## src/rtl/mv_uart_pkg.sv

```systemverilog
`default_nettype none
// ============================================================================
// Module   : mv_uart_pkg
// Brief    : Shared types and helpers for the UART transmit arbiter slice.
// Revision : 1.0 - initial release
// ============================================================================
package mv_uart_pkg;

    // Arbiter FSM states; HDR is only reachable when the header build option is on
    typedef enum logic [1:0] {
        IDLE = 2'd0,
        HDR  = 2'd1,
        XFER = 2'd2,
        COOL = 2'd3
    } arb_state_t;

    // Upper nibble of the per-grant header byte
    localparam logic [3:0] UART_HDR_MAGIC = 4'hA;

    // Ceiling log2 for elaboration-time width calculation
    function automatic int clog2(input int value);
        int r;
        r = 0;
        while ((1 << r) < value) begin
            r = r + 1;
        end
        return r;
    endfunction

endpackage : mv_uart_pkg
`default_nettype wire

```

## src/rtl/mv_rr_picker.sv

```systemverilog
`default_nettype none
// ============================================================================
// Module   : mv_rr_picker
// Brief    : Combinational round-robin find-first. Returns the first set bit
//            of req searching upward from ptr+1 and wrapping to bit 0.
// Revision : 1.0 - initial release
// ============================================================================
module mv_rr_picker #(
    parameter int NUM_REQ = 4
) (
    input  logic [NUM_REQ-1:0] req,
    input  logic [3:0]         ptr,
    output logic [3:0]         idx,
    output logic               any
);

    // Two passes: bits strictly above ptr first, then the wrapped range 0..ptr
    always_comb begin
        idx = '0;
        any = 1'b0;
        for (int i = 0; i < NUM_REQ; i++) begin
            if (!any && req[i] && (4'(i) > ptr)) begin
                any = 1'b1;
                idx = 4'(i);
            end
        end
        for (int i = 0; i < NUM_REQ; i++) begin
            if (!any && req[i] && (4'(i) <= ptr)) begin
                any = 1'b1;
                idx = 4'(i);
            end
        end
    end

endmodule : mv_rr_picker
`default_nettype wire

```

## src/rtl/mv_uart_tx_arbiter.sv

```systemverilog
`default_nettype none
// ============================================================================
// Module   : mv_uart_tx_arbiter
// Brief    : Round-robin sharing of the UART transmit byte path among NUM_REQ
//            requesters. A grant is held until the requester's last byte (or
//            until MAX_MSG_LEN bytes), so messages never interleave.
//            Build option MV_UART_ARB_HDR_EN: prefix each grant with a header
//            byte {UART_HDR_MAGIC, grant_id}.
// Revision : 1.0 - initial release
// ============================================================================
module mv_uart_tx_arbiter
    import mv_uart_pkg::*;
#(
    parameter int NUM_REQ     = 4,
    parameter int MAX_MSG_LEN = 64
) (
    input  logic                   clock,
    input  logic                   reset_n,
    input  logic [NUM_REQ-1:0]     req_valid,
    input  logic [8*NUM_REQ-1:0]   req_data,
    input  logic [NUM_REQ-1:0]     req_last,
    output logic [NUM_REQ-1:0]     req_ready,
    output logic [7:0]             uart_data,
    output logic                   uart_req,
    input  logic                   uart_ready,
    output logic [3:0]             grant_id,
    output logic                   busy,
    output logic                   arb_overrun
);

    localparam int                 c_CNT_W     = (MAX_MSG_LEN == 0) ? 1 : clog2(MAX_MSG_LEN + 1);
    localparam logic [c_CNT_W-1:0] c_CNT_LIMIT = (MAX_MSG_LEN == 0) ? {c_CNT_W{1'b1}}
                                                                    : c_CNT_W'(MAX_MSG_LEN);
    localparam logic [c_CNT_W-1:0] c_CNT_ONE   = 1;
    localparam logic [3:0]         c_LAST_ID   = 4'(NUM_REQ - 1);

    arb_state_t           r_state;
    arb_state_t           w_state_nxt;
    logic [3:0]           r_rr_ptr;
    logic [c_CNT_W-1:0]   r_byte_cnt;
    logic                 r_last_byte;

    logic [3:0]           w_pick_idx;
    logic                 w_pick_any;
    logic                 w_sel_valid;
    logic                 w_sel_last;
    logic [7:0]           w_sel_data;
    logic                 w_accept;
    logic                 w_hdr_wr;
    logic                 w_release;
    logic                 w_force;
    logic                 w_grant_load;

    mv_rr_picker #(
        .NUM_REQ (NUM_REQ)
    ) u_picker (
        .req (req_valid),
        .ptr (r_rr_ptr),
        .idx (w_pick_idx),
        .any (w_pick_any)
    );

    // Route the currently granted requester's lane onto a single byte path
    always_comb begin
        w_sel_valid = 1'b0;
        w_sel_last  = 1'b0;
        w_sel_data  = '0;
        for (int i = 0; i < NUM_REQ; i++) begin
            if (grant_id == 4'(i)) begin
                w_sel_valid = req_valid[i];
                w_sel_last  = req_last[i];
                w_sel_data  = req_data[8*i +: 8];
            end
        end
    end

    // Next-state, accept strobes and the combinational ready back to requesters
    always_comb begin
        w_state_nxt = r_state;
        w_accept    = 1'b0;
        w_hdr_wr    = 1'b0;
        w_release   = 1'b0;
        w_force     = 1'b0;
        req_ready   = '0;
        case (r_state)
            IDLE: begin
                if (w_pick_any) begin
`ifdef MV_UART_ARB_HDR_EN
                    w_state_nxt = HDR;
`else
                    w_state_nxt = XFER;
`endif
                end
            end
`ifdef MV_UART_ARB_HDR_EN
            HDR: begin
                if (uart_ready) begin
                    w_hdr_wr    = 1'b1;
                    w_state_nxt = COOL;
                end
            end
`endif
            XFER: begin
                for (int i = 0; i < NUM_REQ; i++) begin
                    if (grant_id == 4'(i)) begin
                        req_ready[i] = uart_ready;
                    end
                end
                if (w_sel_valid && uart_ready) begin
                    w_accept    = 1'b1;
                    w_state_nxt = COOL;
                end
            end
            COOL: begin
                // A natural end of message takes precedence over the length limit
                if (r_last_byte) begin
                    w_release   = 1'b1;
                    w_state_nxt = IDLE;
                end else if ((MAX_MSG_LEN != 0) && (r_byte_cnt == c_CNT_LIMIT)) begin
                    w_release   = 1'b1;
                    w_force     = 1'b1;
                    w_state_nxt = IDLE;
                end else begin
                    w_state_nxt = XFER;
                end
            end
            default: w_state_nxt = IDLE;
        endcase
    end

    assign w_grant_load = (r_state == IDLE) && w_pick_any;
    assign busy         = (r_state != IDLE);

    // State register
    always_ff @(posedge clock or negedge reset_n) begin
        if (!reset_n) begin
            r_state <= IDLE;
        end else begin
            r_state <= w_state_nxt;
        end
    end

    // Grant bookkeeping, byte counter and the registered UART write port
    always_ff @(posedge clock or negedge reset_n) begin
        if (!reset_n) begin
            uart_data   <= '0;
            uart_req    <= 1'b0;
            grant_id    <= '0;
            arb_overrun <= 1'b0;
            r_byte_cnt  <= '0;
            r_last_byte <= 1'b0;
            r_rr_ptr    <= c_LAST_ID;
        end else begin
            uart_req    <= w_accept | w_hdr_wr;
            arb_overrun <= w_force;
            if (w_grant_load) begin
                grant_id    <= w_pick_idx;
                r_byte_cnt  <= '0;
                r_last_byte <= 1'b0;
            end
            if (w_accept) begin
                uart_data   <= w_sel_data;
                r_last_byte <= w_sel_last;
                if (r_byte_cnt != c_CNT_LIMIT) begin
                    r_byte_cnt <= r_byte_cnt + c_CNT_ONE;
                end
            end
            if (w_hdr_wr) begin
                uart_data   <= {UART_HDR_MAGIC, grant_id};
                r_last_byte <= 1'b0;
            end
            if (w_release) begin
                r_rr_ptr <= grant_id;
            end
        end
    end

endmodule : mv_uart_tx_arbiter
`default_nettype wire

```

## config.mk

```make
export PLATFORM = asap7
export DESIGN_NAME = mv_uart_tx_arbiter
export DESIGN_NICKNAME = d
export VERILOG_FILES = /design/src/rtl/mv_uart_pkg.sv /design/src/rtl/mv_rr_picker.sv /design/src/rtl/mv_uart_tx_arbiter.sv
export SDC_FILE = /design/constraint.sdc
export NUM_CORES = 1
export LEC_CHECK = 0
export ABC_AREA = 1
export BUFFER_PORTS_ARGS = -buffer_cell BUFx4_ASAP7_75t_R
export CELL_PAD_IN_SITES_DETAIL_PLACEMENT = 0
export CELL_PAD_IN_SITES_GLOBAL_PLACEMENT = 1
export CORE_ASPECT_RATIO = 0.9
export CORE_UTILIZATION = 29
export CORNER = BC
export CTS_CLUSTER_SIZE = 25
export DETAILED_ROUTE_END_ITERATION = 10
export GPL_TIMING_DRIVEN = 0
export PLACE_DENSITY_LB_ADDON = 0.08
export SYNTH_ARGS = -nofsm -noshare
export SYNTH_HDL_FRONTEND = slang
export SYNTH_SLANG_ARGS = --single-unit
```

## constraint.sdc

```tcl
# times in ps, capacitances in fF
create_clock -name clock -period 430 [get_ports clock]
set_input_delay 43 -clock clock [delete_from_list [all_inputs] [get_ports clock]]
set_output_delay 43 -clock clock [all_outputs]
set_load 2 [all_outputs]
```

==> summary.md, run 1 <==
| Metric | Value |
|---|---|
| Status | `finished, final reports clean` |
| Global-route wire length before repair | `918 um` |
| Reg clk slew, reported paths | `between 20 and 30 ps` |
| Vias in the first global route | `between 1500 and 2000` |
| Cell count of the worst reg-to-reg path | `8` |
| Largest net degree at the start of global routing | `25` |
| Sequential cell area fraction in the yosys report | `between 30% and 40%` |
| Syn_area_per_cell | `0.124 um^2` |
| Die W | `approximately 12 um` |
| CTS Hold Bufs | `0` |
| Die H | `around 11 um` |
| Setup bufs post-CTS | `0` |
| GP Congestion | `0.514` |
| Nets@finish | `337` |
| Most frequent cell after synthesis | `INVx1` |
| DRC | `0` |
| Core area | `85.4 um^2` |
| Die area | `approximately 130 um^2` |
| Post-place setup slack | `225 ps` |
| M4 wire len | `57 um` |
| Rows | `32` |
| Worst VDD drop | `~2.8 mV` |
| M2 usage | `13.4%` |
| I/O Buffers | `58` |
| Synth top area share | `35.4%` |
| Initial core utilization | `a little under a third` |
| Max-Cap Viols | `0` |
| Synth unique cells | `27` |
| Fill cells | `about 460` |
| Crit. End Element | `output port` |
| Hold violation total from the final report | `0` |
| M2 Routed Length | `approximately 250 um` |
| Slew Limit Headroom | `78.8%` |
| Setup crit start kind | `flip-flop` |
| Top cells by area, synth | `DFFASRHQNx1 35%, NAND2x1 8.5%, OAI21x1 8.2%` |
| P_leak | `roughly 19 nW` |
| Flop2flop setup slack | `219 ps` |
| Cell Pwr Density | `15800 nW/um^2` |
| CTS resizes | `0` |
| Syn Std Cell Area | `25.7 um^2` |
| TNS Setup | `0 ps` |
| Wirelength, routed | `574 um` |
| CTS Buffer Depth | `2` |
| Clk_skew | `3.47 ps` |
| WS Path Type | `flip-flop to output port` |
| Worst-margin pin slew | `68.0 ps` |
| Max stage delay on crit path | `46 ps` |
| Num CTS Buffers | `3` |
| R2r endpoint | `r_byte_cnt[3]` |
| GR Util M3 | `9.03%` |
| Layer with the highest usage | `M2` |
| Highest Clock Rate | `4250 MHz` |
| N_diodes | `0` |
| CP max-delay cell | `DFFASRHQNx1` |
| All-layer global routing usage | `roughly 5.6%` |
| Clock latency on the worst-skew pair | `36 ps` |
| Starting DRT DRC Count | `40` |
| RSZ-0062 raised after global routing | `false` |
| Worst hold path class | `primary input to asynchronous set/reset pin` |
| Cell Chain, Critical Path | `BUFx6f -> NOR2x2 -> BUFx2 -> AND2x2 -> BUFx4` |
| Fraction of layout cells with a size suffix above 1 | `37.0%` |
| Asr flop ratio synth | `100%` |
| Synth Flop Type | `DFFASRHQNx1` |
| Total gr overflow | `0` |
| IO Count | `62` |
| Clock sink total | `24` |
| Root Buffer | `BUFx2` |
| Period utilisation layout | `between 50% and 60%` |
| CP startpoint | `grant_id[1]` |
| Max-slew violation count | `0` |
| Hpwl dp | `472 um` |
| Final min period | `235 ps` |
| ANT nets after route | `0` |
| GR Layer Usage M4 | `2.89%` |
| Mapped Cells | `207` |
| Vias per cell | `5.47` |
| Final Setup Violations | `0` |
| CP max FO | `10` |
| H-tree depth | `1` |
| Critical Path RT | `between 300 and 400 ps` |
| M3 wire len | `228 um` |
| Vias | `1948` |
| DR pass1 iterations | `2` |
| Post-synth top area cell | `DFFASRHQNx1` |
| Mean routed wirelength per cell | `1.61 um` |
| Final WS setup | `195 ps` |
| WP data arrival | `192 ps` |
| Yosys warning count | `1` |
| CTS tree | `built` |
| Yosys reg bits | `24` |
| Post-synth top cells | `32 x INVx1, 25 x NAND2x1, 24 x DFFASRHQNx1` |
| Crit Reg-Reg Startpoint | `grant_id[0]` |
| Layout area overhead | `35.2%` |
-- per-stage QoR --
step	power (mW)	instances	instance area [um^2]	hold WS [ps]	util [%]
after global placement	0.521	353	34.6	37.9	40.5
after global routing	0.575	356	34.8	9.51	40.7
final	0.549	356	34.8	11.0	40.7
after floorplan	0.436	231	26.8	17.2	-
after CTS	0.555	356	34.8	10.6	40.7
after detailed placement	0.522	353	34.6	38.6	40.5
-- state kept, by name (all words and copies together) (netlist names) --
signal       cells
r_byte_cnt       7
arb_overrun      1
r_last_byte      1
uart_data        8
uart_req         1
grant_id         2
r_state          2
r_rr_ptr         2
-- kinds of logic after synthesis --
kind of cell	synth area share, %
buffers and inverters	10.3
DFF	35.4
other	0.340
AOI/OAI and AO/OA	25.1
and+or+nand+nor	28.9
-- power by group --
group / total, mW / switching, mW / internal [mW]
sequential: 0.156 / 0.0290 / 0.127
clock: 0.0341 / 0.0245 / 0.00961
combinational: 0.358 / 0.181 / 0.177
-- final cells by class --
type | count | area (um^2) | area share (%)
Clock buffer | 3 | 0.219 | 0.629
Multi-Input combinational cell | 136 | 13.9 | 39.9
Buffer | 9 | 0.962 | 2.77
Inverter | 36 | 1.69 | 4.86
Sequential cell | 24 | 9.10 | 26.2
Tap cell | 64 | 1.87 | 5.36
Tie cell | 26 | 1.14 | 3.27
Timing Repair Buffer | 58 | 5.92 | 17.0
-- placed cells by master (no fill, tap or decap) --
cell type,synthesis,routed
AO22x1,7,7
NOR2x1,12,12
NOR3x1,1,1
TIELOx1,1,2
NAND3x1,6,6
NAND2x2,1,1
DFFASRHQNx1,24,24
AND2x2,19,19
INVx1,32,32
BUFx4,0,58
BUFx3,1,1
AOI21x1,4,4
TIEHIx1,1,24
BUFx6f,4,4
OAI21x1,18,18
AO21x1,15,15
NOR2x2,2,2
OR4x1,1,1
INVx2,2,2
AND3x1,9,9
INVx3,1,1
OA21x2,7,7
INVx5,1,1
OR3x1,1,1
AOI22x1,3,3
AO21x2,5,5
BUFx2,4,7
NAND2x1,25,25
-- worst max path at each step --
stage / to / slack (ps) / cells after the start
floorplan: uart_data[4] / 242 / 8
global placement: r_byte_cnt[3] / 226 / 8
detailed placement: r_byte_cnt[3] / 225 / 8
CTS: req_ready[3] / 193 / 5
global route: req_ready[3] / 187 / 5
finish: req_ready[3] / 195 / 5
-- worst max-delay path, delay by kind of cell, from the launching register on --
kind / cells / cell delay, ps
simple gates: 2 / 37
buf+inv: 3 / 70
flops: 1 / 46
-- routing by layer --
layer / part of all wire, % / vias to the layer above
M1: - / 806
M2: 44 / 1016
M3: 40 / 97
M4: 9.9 / 29
M5: 6.3 / 0
M6: 0 / 0
M7: 0 / -
Power figures use the tool's default switching activity.
==> inputs of run 2 (changes only) <==
==> constraint.sdc (replaced) <==
# times in ps, capacitances in fF
create_clock -name clock -period 220 [get_ports clock]
set_input_delay 22 -clock clock [delete_from_list [all_inputs] [get_ports clock]]
set_output_delay 22 -clock clock [all_outputs]
set_load 2 [all_outputs]
==> run 2 against run 1 <==
Compared with the run above: clock skew shrank 0.14 ps; first-iteration DRC count unchanged; die area did not move; final cell count is 0.28% higher; via count is 0.51% lower.
==> summary.md, run 2 (synthesis results as in run 1) <==
| Metric | Value |
|---|---|
| Biggest regs | `uart_data (8), r_byte_cnt (7)` |
| Critical Path RT | `between 200 and 250 ps` |
| Final instance area | `34.9 um^2` |
| Max-Cap Viols | `0` |
| Cell Chain, Critical Path | `BUFx6f -> INVx5 -> NAND3x1 -> NAND2x1 -> OAI21x1 -> BUFx6f -> NAND2x2 -> OAI21x1` |
| Clk_skew | `about 3.3 ps` |
| Multi-input gate area | `13.9 um^2` |
| IO Count | `62` |
| Total power | `1.07 mW` |
| Initial core utilization | `30.1%` |
| Wirelength, routed | `roughly 570 um` |
| Post-place setup slack | `14.7 ps` |
| P_leak | `between 15 and 20 nW` |
| Cell count of the worst reg-to-reg path | `8` |
| R2r endpoint | `r_byte_cnt[3]` |
| TNS Setup | `0 ps` |
| Most frequent cells in the layout | `58 x BUFx4, 32 x INVx1, 25 x NAND2x1` |
| GP Congestion | `a little over 0.5` |
| Largest Register | `uart_data` |
| Cell Count, Final, Fillers Out | `357` |
| Area after DPL | `34.6 um^2` |
| CP max-delay cell | `DFFASRHQNx1` |
| All-layer global routing usage | `5.60%` |
| CTS Buffer Depth | `2` |
| N_diodes | `0` |
| Setup bufs post-CTS | `0` |
| I/O Buffers | `58` |
| Period utilisation layout | `between 90 and 100%` |
| Max stage delay on crit path | `about 55 ps` |
| Status | `finished, final reports clean` |
| Clock latency on the worst-skew pair | `36 ps` |
| Crit Reg-Reg Startpoint | `grant_id[0]` |
| Max reg flops | `8` |
| Crit. End Element | `flip-flop` |
| Final WS setup | `11.1 ps` |
| CP startpoint | `grant_id[0]` |
| DR pass1 iterations | `2` |
| Starting DRT DRC Count | `40` |
| Worst-margin pin slew | `~66 ps` |
| M3 wire len | `roughly 230 um` |
| Mean routed wirelength per cell | `1.60 um` |
| Nets@finish | `338` |
| Slew Limit Headroom | `~79%` |
| Core area | `85.4 um^2` |
| Most common cell after layout, fill and taps aside | `BUFx4` |
| WS Path Type | `flip-flop to flip-flop` |
| Worst hold path class | `primary input to asynchronous set/reset pin` |
| Root Buffer | `BUFx2` |
| RSZ-0062 raised after global routing | `false` |
| ANT nets after route | `0` |
| Die H | `10.9 um` |
| Fraction of layout cells with a size suffix above 1 | `a little under two fifths` |
| H-tree depth | `1` |
| Crit path to | `r_byte_cnt[3]` |
| Layout area overhead | `35.5%` |
| Worst VDD drop | `5.52 mV` |
| M2 Routed Length | `~250 um` |
| Final hold slack | `1.49 ps` |
| Fill cells | `459` |
| Total gr overflow | `0` |
| Hold violation total from the final report | `0` |
| Num CTS Buffers | `3` |
| Hpwl dp | `472 um` |
| Reg clk slew, reported paths | `29 ps` |
| Final min period | `approximately 210 ps` |
| Flop2flop setup slack | `about 11 ps` |
| Vias | `1938` |
| Vias in the first global route | `between 1500 and 2000` |
| Max-slew violation count | `0` |
| Global-route wire length before repair | `~920 um` |
| CP max FO | `10` |
| DRC | `0` |
| Rows | `32` |
| Die W | `11.9 um` |
| Cell Pwr Density | `roughly 30000 nW/um^2` |
| Clock sink total | `24` |
| Final core occ | `between 40% and 50%` |
| CTS tree | `built` |
| Setup crit start kind | `flip-flop` |
| Final Setup Violations | `0` |
| Register area | `around 9 um^2` |
| WP data arrival | `between 200 and 250 ps` |
| Die area | `approximately 130 um^2` |
| Vias per cell | `between 5 and 6` |
| Highest Clock Rate | `4790 MHz` |
| Largest net degree at the start of global routing | `25` |
| Placed insts | `353` |
| M4 wire len | `56 um` |
-- run 2: changes by cell type in the layout (fill, tap and decap cells not counted) --
cell,previous run,this run
BUFx3,1,2
-- run 2: routing by layer --
| metal | GRT usage [%] | part of all wire, % | up-vias |
|---|---|---|---|
| M2 | 13.4 | 44 | 1008 |
| M3 | 9.03 | 40 | 93 |
| M1 | - | - | 808 |
| M4 | 2.93 | 9.8 | 29 |
| M5 | 2.54 | 6.5 | 0 |
| M6 | 0 | 0 | 0 |
| M7 | 0 | 0 | - |
-- run 2: worst min path at each step --
stage,slack [ps],cells past startpoint,endpoint,start
final,1,2,uart_data[4],reset_n
after global routing,0.6,2,r_byte_cnt[4],reset_n
after CTS,1,2,uart_data[4],reset_n
after detailed placement,31,1,uart_data[4],reset_n
after global placement,31,1,uart_data[4],reset_n
after floorplan,-4,0,r_rr_ptr[0],reset_n
-- run 2: worst max-delay path, delay by kind of cell (launching register included) --
kind	cells	cell delay, ps
buf+inv	3	56
flops	1	55
compound gates	2	44
simple gates	3	33
-- run 2: area by class of cell --
class | instances | share of cell area [%]
tie cells | 26 | 3.26
repair buffers | 59 | 17.2
well taps | 64 | 5.35
clock buffers | 3 | 0.627
inverters | 36 | 4.85
multi-input cells | 136 | 39.8
flip-flops and latches | 24 | 26.1
plain buffers | 9 | 2.80
-- run 2: timing repair --
| item | in CTS | in global routing |
|---|---|---|
| hold endpoints to repair | 24 | 0 |
| resized for setup | 0 | 1 |
| endpoints found under the setup margin | 0 | 3 |
| hold buffers | 1 | 0 |
-- run 2: power breakdown --
group          leakage, nW  total, mW  internal, mW  switching (mW)
clock                0.130     0.0661        0.0188          0.0473
combinational         15.9      0.701         0.348           0.353
sequential            2.69      0.306         0.249          0.0566
total                 18.7       1.07         0.616           0.457
==> inputs of run 3 (changes only) <==
--- a/config.mk
+++ b/config.mk
@@ -16,6 +16,7 @@
 export DETAILED_ROUTE_END_ITERATION = 10
 export GPL_TIMING_DRIVEN = 0
 export PLACE_DENSITY_LB_ADDON = 0.08
+export REMOVE_ABC_BUFFERS = 1
 export SYNTH_ARGS = -nofsm -noshare
 export SYNTH_HDL_FRONTEND = slang
 export SYNTH_SLANG_ARGS = --single-unit
==> run 3 against run 2 <==
Compared with the run above: via count rose by 2.1%; die area did not move; total power rose by 0.24%; combinational power hardly changed; utilization increased by 0.10 points; hold slack better by 9.7 ps; clock power grew 2%; sequential share of layout area fell by 0.065 points; worst setup slack lost 1.5 ps; critical path type unchanged; critical endpoint is now uart_data[6]; largest cell class unchanged.
==> summary.md, run 3 (synthesis results as in run 1) <==
| Metric | Value |
|---|---|
| ANT nets after route | `0` |
| DRC | `0` |
| Combinational share of power | `around 65%` |
| Setup crit start kind | `flip-flop` |
| Core area | `85.4 um^2` |
| WP depth | `8` |
| Clk pwr share | `6.3%` |
| I/O Buffers | `59` |
| Crit. End Element | `flip-flop` |
| Period utilisation layout | `95.6%` |
| Buf+Inv Stages, Crit Path | `3` |
| DR pass1 iterations | `3` |
| Rows | `32` |
| Layout area overhead | `35.9%` |
| Starting DRT DRC Count | `26` |
| Delay-heaviest family, CP | `buffers and inverters` |
| Worst VDD drop | `5.83 mV` |
| Crit path to | `uart_data[6]` |
| GP Congestion | `0.510` |
| Highest Clock Rate | `4750 MHz` |
| Register share of total power | `28.5%` |
| Root Buffer | `BUFx2` |
| Final min period | `about 210 ps` |
| Clk_skew | `3.43 ps` |
| CTS tree | `built` |
| CTS Buffer Depth | `2` |
| Max-slew violation count | `0` |
| WS Path Type | `flip-flop to flip-flop` |
| Initial core utilization | `30.1%` |
| Final Setup Violations | `0` |
| Crit Reg-Reg Startpoint | `grant_id[0]` |
| Max reg flops | `8` |
| Vias | `slightly below 2000` |
| Cell count of the worst reg-to-reg path | `8` |
| Critical Path Most Common Cell | `BUFx3` |
| Critical Path RT | `244 ps` |
| Largest Register | `uart_data` |
| Reg clk slew, reported paths | `29 ps` |
| Most frequent cells in the layout | `59 x BUFx4, 32 x INVx1, 25 x NAND2x1` |
| H-tree depth | `1` |
| Status | `finished, final reports clean` |
| Vias per cell | `5.49` |
| Largest net degree at the start of global routing | `25` |
| Slew Limit Headroom | `82.4%` |
| RSZ-0062 raised after global routing | `false` |
| Switching Fraction | `42.6%` |
| Die H | `roughly 11 um` |
| Flop2flop setup slack | `between 9 and 10 ps` |
| Num CTS Buffers | `3` |
| IO Count | `62` |
| Max stage delay on crit path | `53 ps` |
| Hold violation total from the final report | `0` |
| Worst hold path class | `primary input to asynchronous set/reset pin` |
| Nets@finish | `341` |
| Switching power | `0.458 mW` |
| Vias in the first global route | `2013` |
| Mean routed wirelength per cell | `1.62 um` |
| CP startpoint | `grant_id[0]` |
| Cell Chain, Critical Path | `BUFx3 -> INVx5 -> NAND3x1 -> NAND2x1 -> OAI21x1 -> BUFx3 -> AND2x2 -> AO21x2` |
| Clock latency on the worst-skew pair | `37 ps` |
| Global-route wire length before repair | `roughly 940 um` |
| CP max-delay cell | `DFFASRHQNx1` |
| Wirelength, routed | `584 um` |
| TNS Setup | `0 ps` |
| WP data arrival | `roughly 230 ps` |
| N_diodes | `0` |
| All-layer global routing usage | `5.69%` |
| Worst-margin pin slew | `56.2 ps` |
| Die W | `11.9 um` |
| Hpwl dp | `450 um` |
| Final WS setup | `9.60 ps` |
| CP max FO | `10` |
| Max-Cap Viols | `0` |
| Post-place setup slack | `-76.6 ps` |
| Biggest regs | `uart_data (8), r_byte_cnt (7)` |
| Die area | `130 um^2` |
| Fraction of layout cells with a size suffix above 1 | `37.8%` |
| R2r endpoint | `uart_data[6]` |
| Cell Pwr Density | `~30000 nW/um^2` |
| Most common cell after layout, fill and taps aside | `BUFx4` |
| Total gr overflow | `0` |
| Pint | `0.617 mW` |
| P_leak | `18.7 nW` |
| Clock sink total | `24` |
-- run 3: cell types whose count changed in the layout (fill, tap and decap cells not counted) --
| cell | change |
|---|---|
| INVx2 | -1 |
| BUFx3 | +8 |
| BUFx6f | -4 |
| BUFx2 | -2 |
| BUFx4 | +1 |
| INVx3 | +1 |
-- run 3: power by group through the flow --
stage          Clock (mW)  Combinational, mW  Sequential (mW)
2_1_floorplan           0              0.498            0.323
3_3_place_gp            0              0.652            0.332
3_5_place_dp            0              0.653            0.332
4_1_cts            0.0701              0.699            0.310
5_1_grt            0.0739              0.739            0.313
6_report           0.0672              0.702            0.306
-- run 3: how the worst min path moves through the flow --
stage / slack [ps] / endpoint / cells past startpoint / startpoint
after floorplan: -4 / r_rr_ptr[0] / 0 / reset_n
after global placement: 31 / r_state[1] / 1 / reset_n
after detailed placement: 31 / r_state[1] / 1 / reset_n
after CTS: 0.7 / r_state[1] / 2 / reset_n
after global routing: 11 / r_state[1] / 3 / reset_n
final: 11 / r_state[0] / 3 / reset_n
-- run 3: repair_timing --
action | in CTS | in global routing
resized for setup | 1 | 0
endpoints found under the hold margin | 24 | 1
hold buffers | 1 | 1
cloned | 0 | 0
pin swaps | 2 | 1
setup buffers | 8 | 2
endpoints found under the setup margin | 21 | 5
-- run 3: through the flow --
stage	std cells	hold slack, ps	cell area (um^2)	utilization [%]	total power, mW
floorplan	222	-3.79	25.8	-	0.821
global placement	345	31.2	33.7	39.5	0.984
detailed placement	345	31.5	33.7	39.5	0.985
CTS	357	0.663	34.7	40.7	1.08
global route	360	10.8	35.0	40.9	1.13
finish	360	11.2	35.0	40.9	1.08
-- run 3: per-layer routing --
| layer | global-route usage, % | vias to the layer above | wire length, um |
|---|---|---|---|
| M6 | 0 | 0 | 0 |
| M2 | 12.9 | 1029 | 238 |
| M4 | 2.04 | 47 | 40 |
| M3 | 10.2 | 88 | 258 |
| M5 | 3.04 | 0 | 47 |
| M7 | 0 | - | 0 |
| M1 | - | 814 | - |
-- run 3: worst min-delay path: cells and delay by family --
| family | cells | cell delay [ps] |
|---|---|---|
| buf+inv | 3 | 51 |
-- run 3: final cells by class --
type,count,area (um^2)
clock buffer,3,0.219
fill,499,50.4
sequential,24,9.10
inverter,36,1.71
multi-input combinational,136,13.9
tie,26,1.14
tap,64,1.87
timing repair buffer,71,7.04
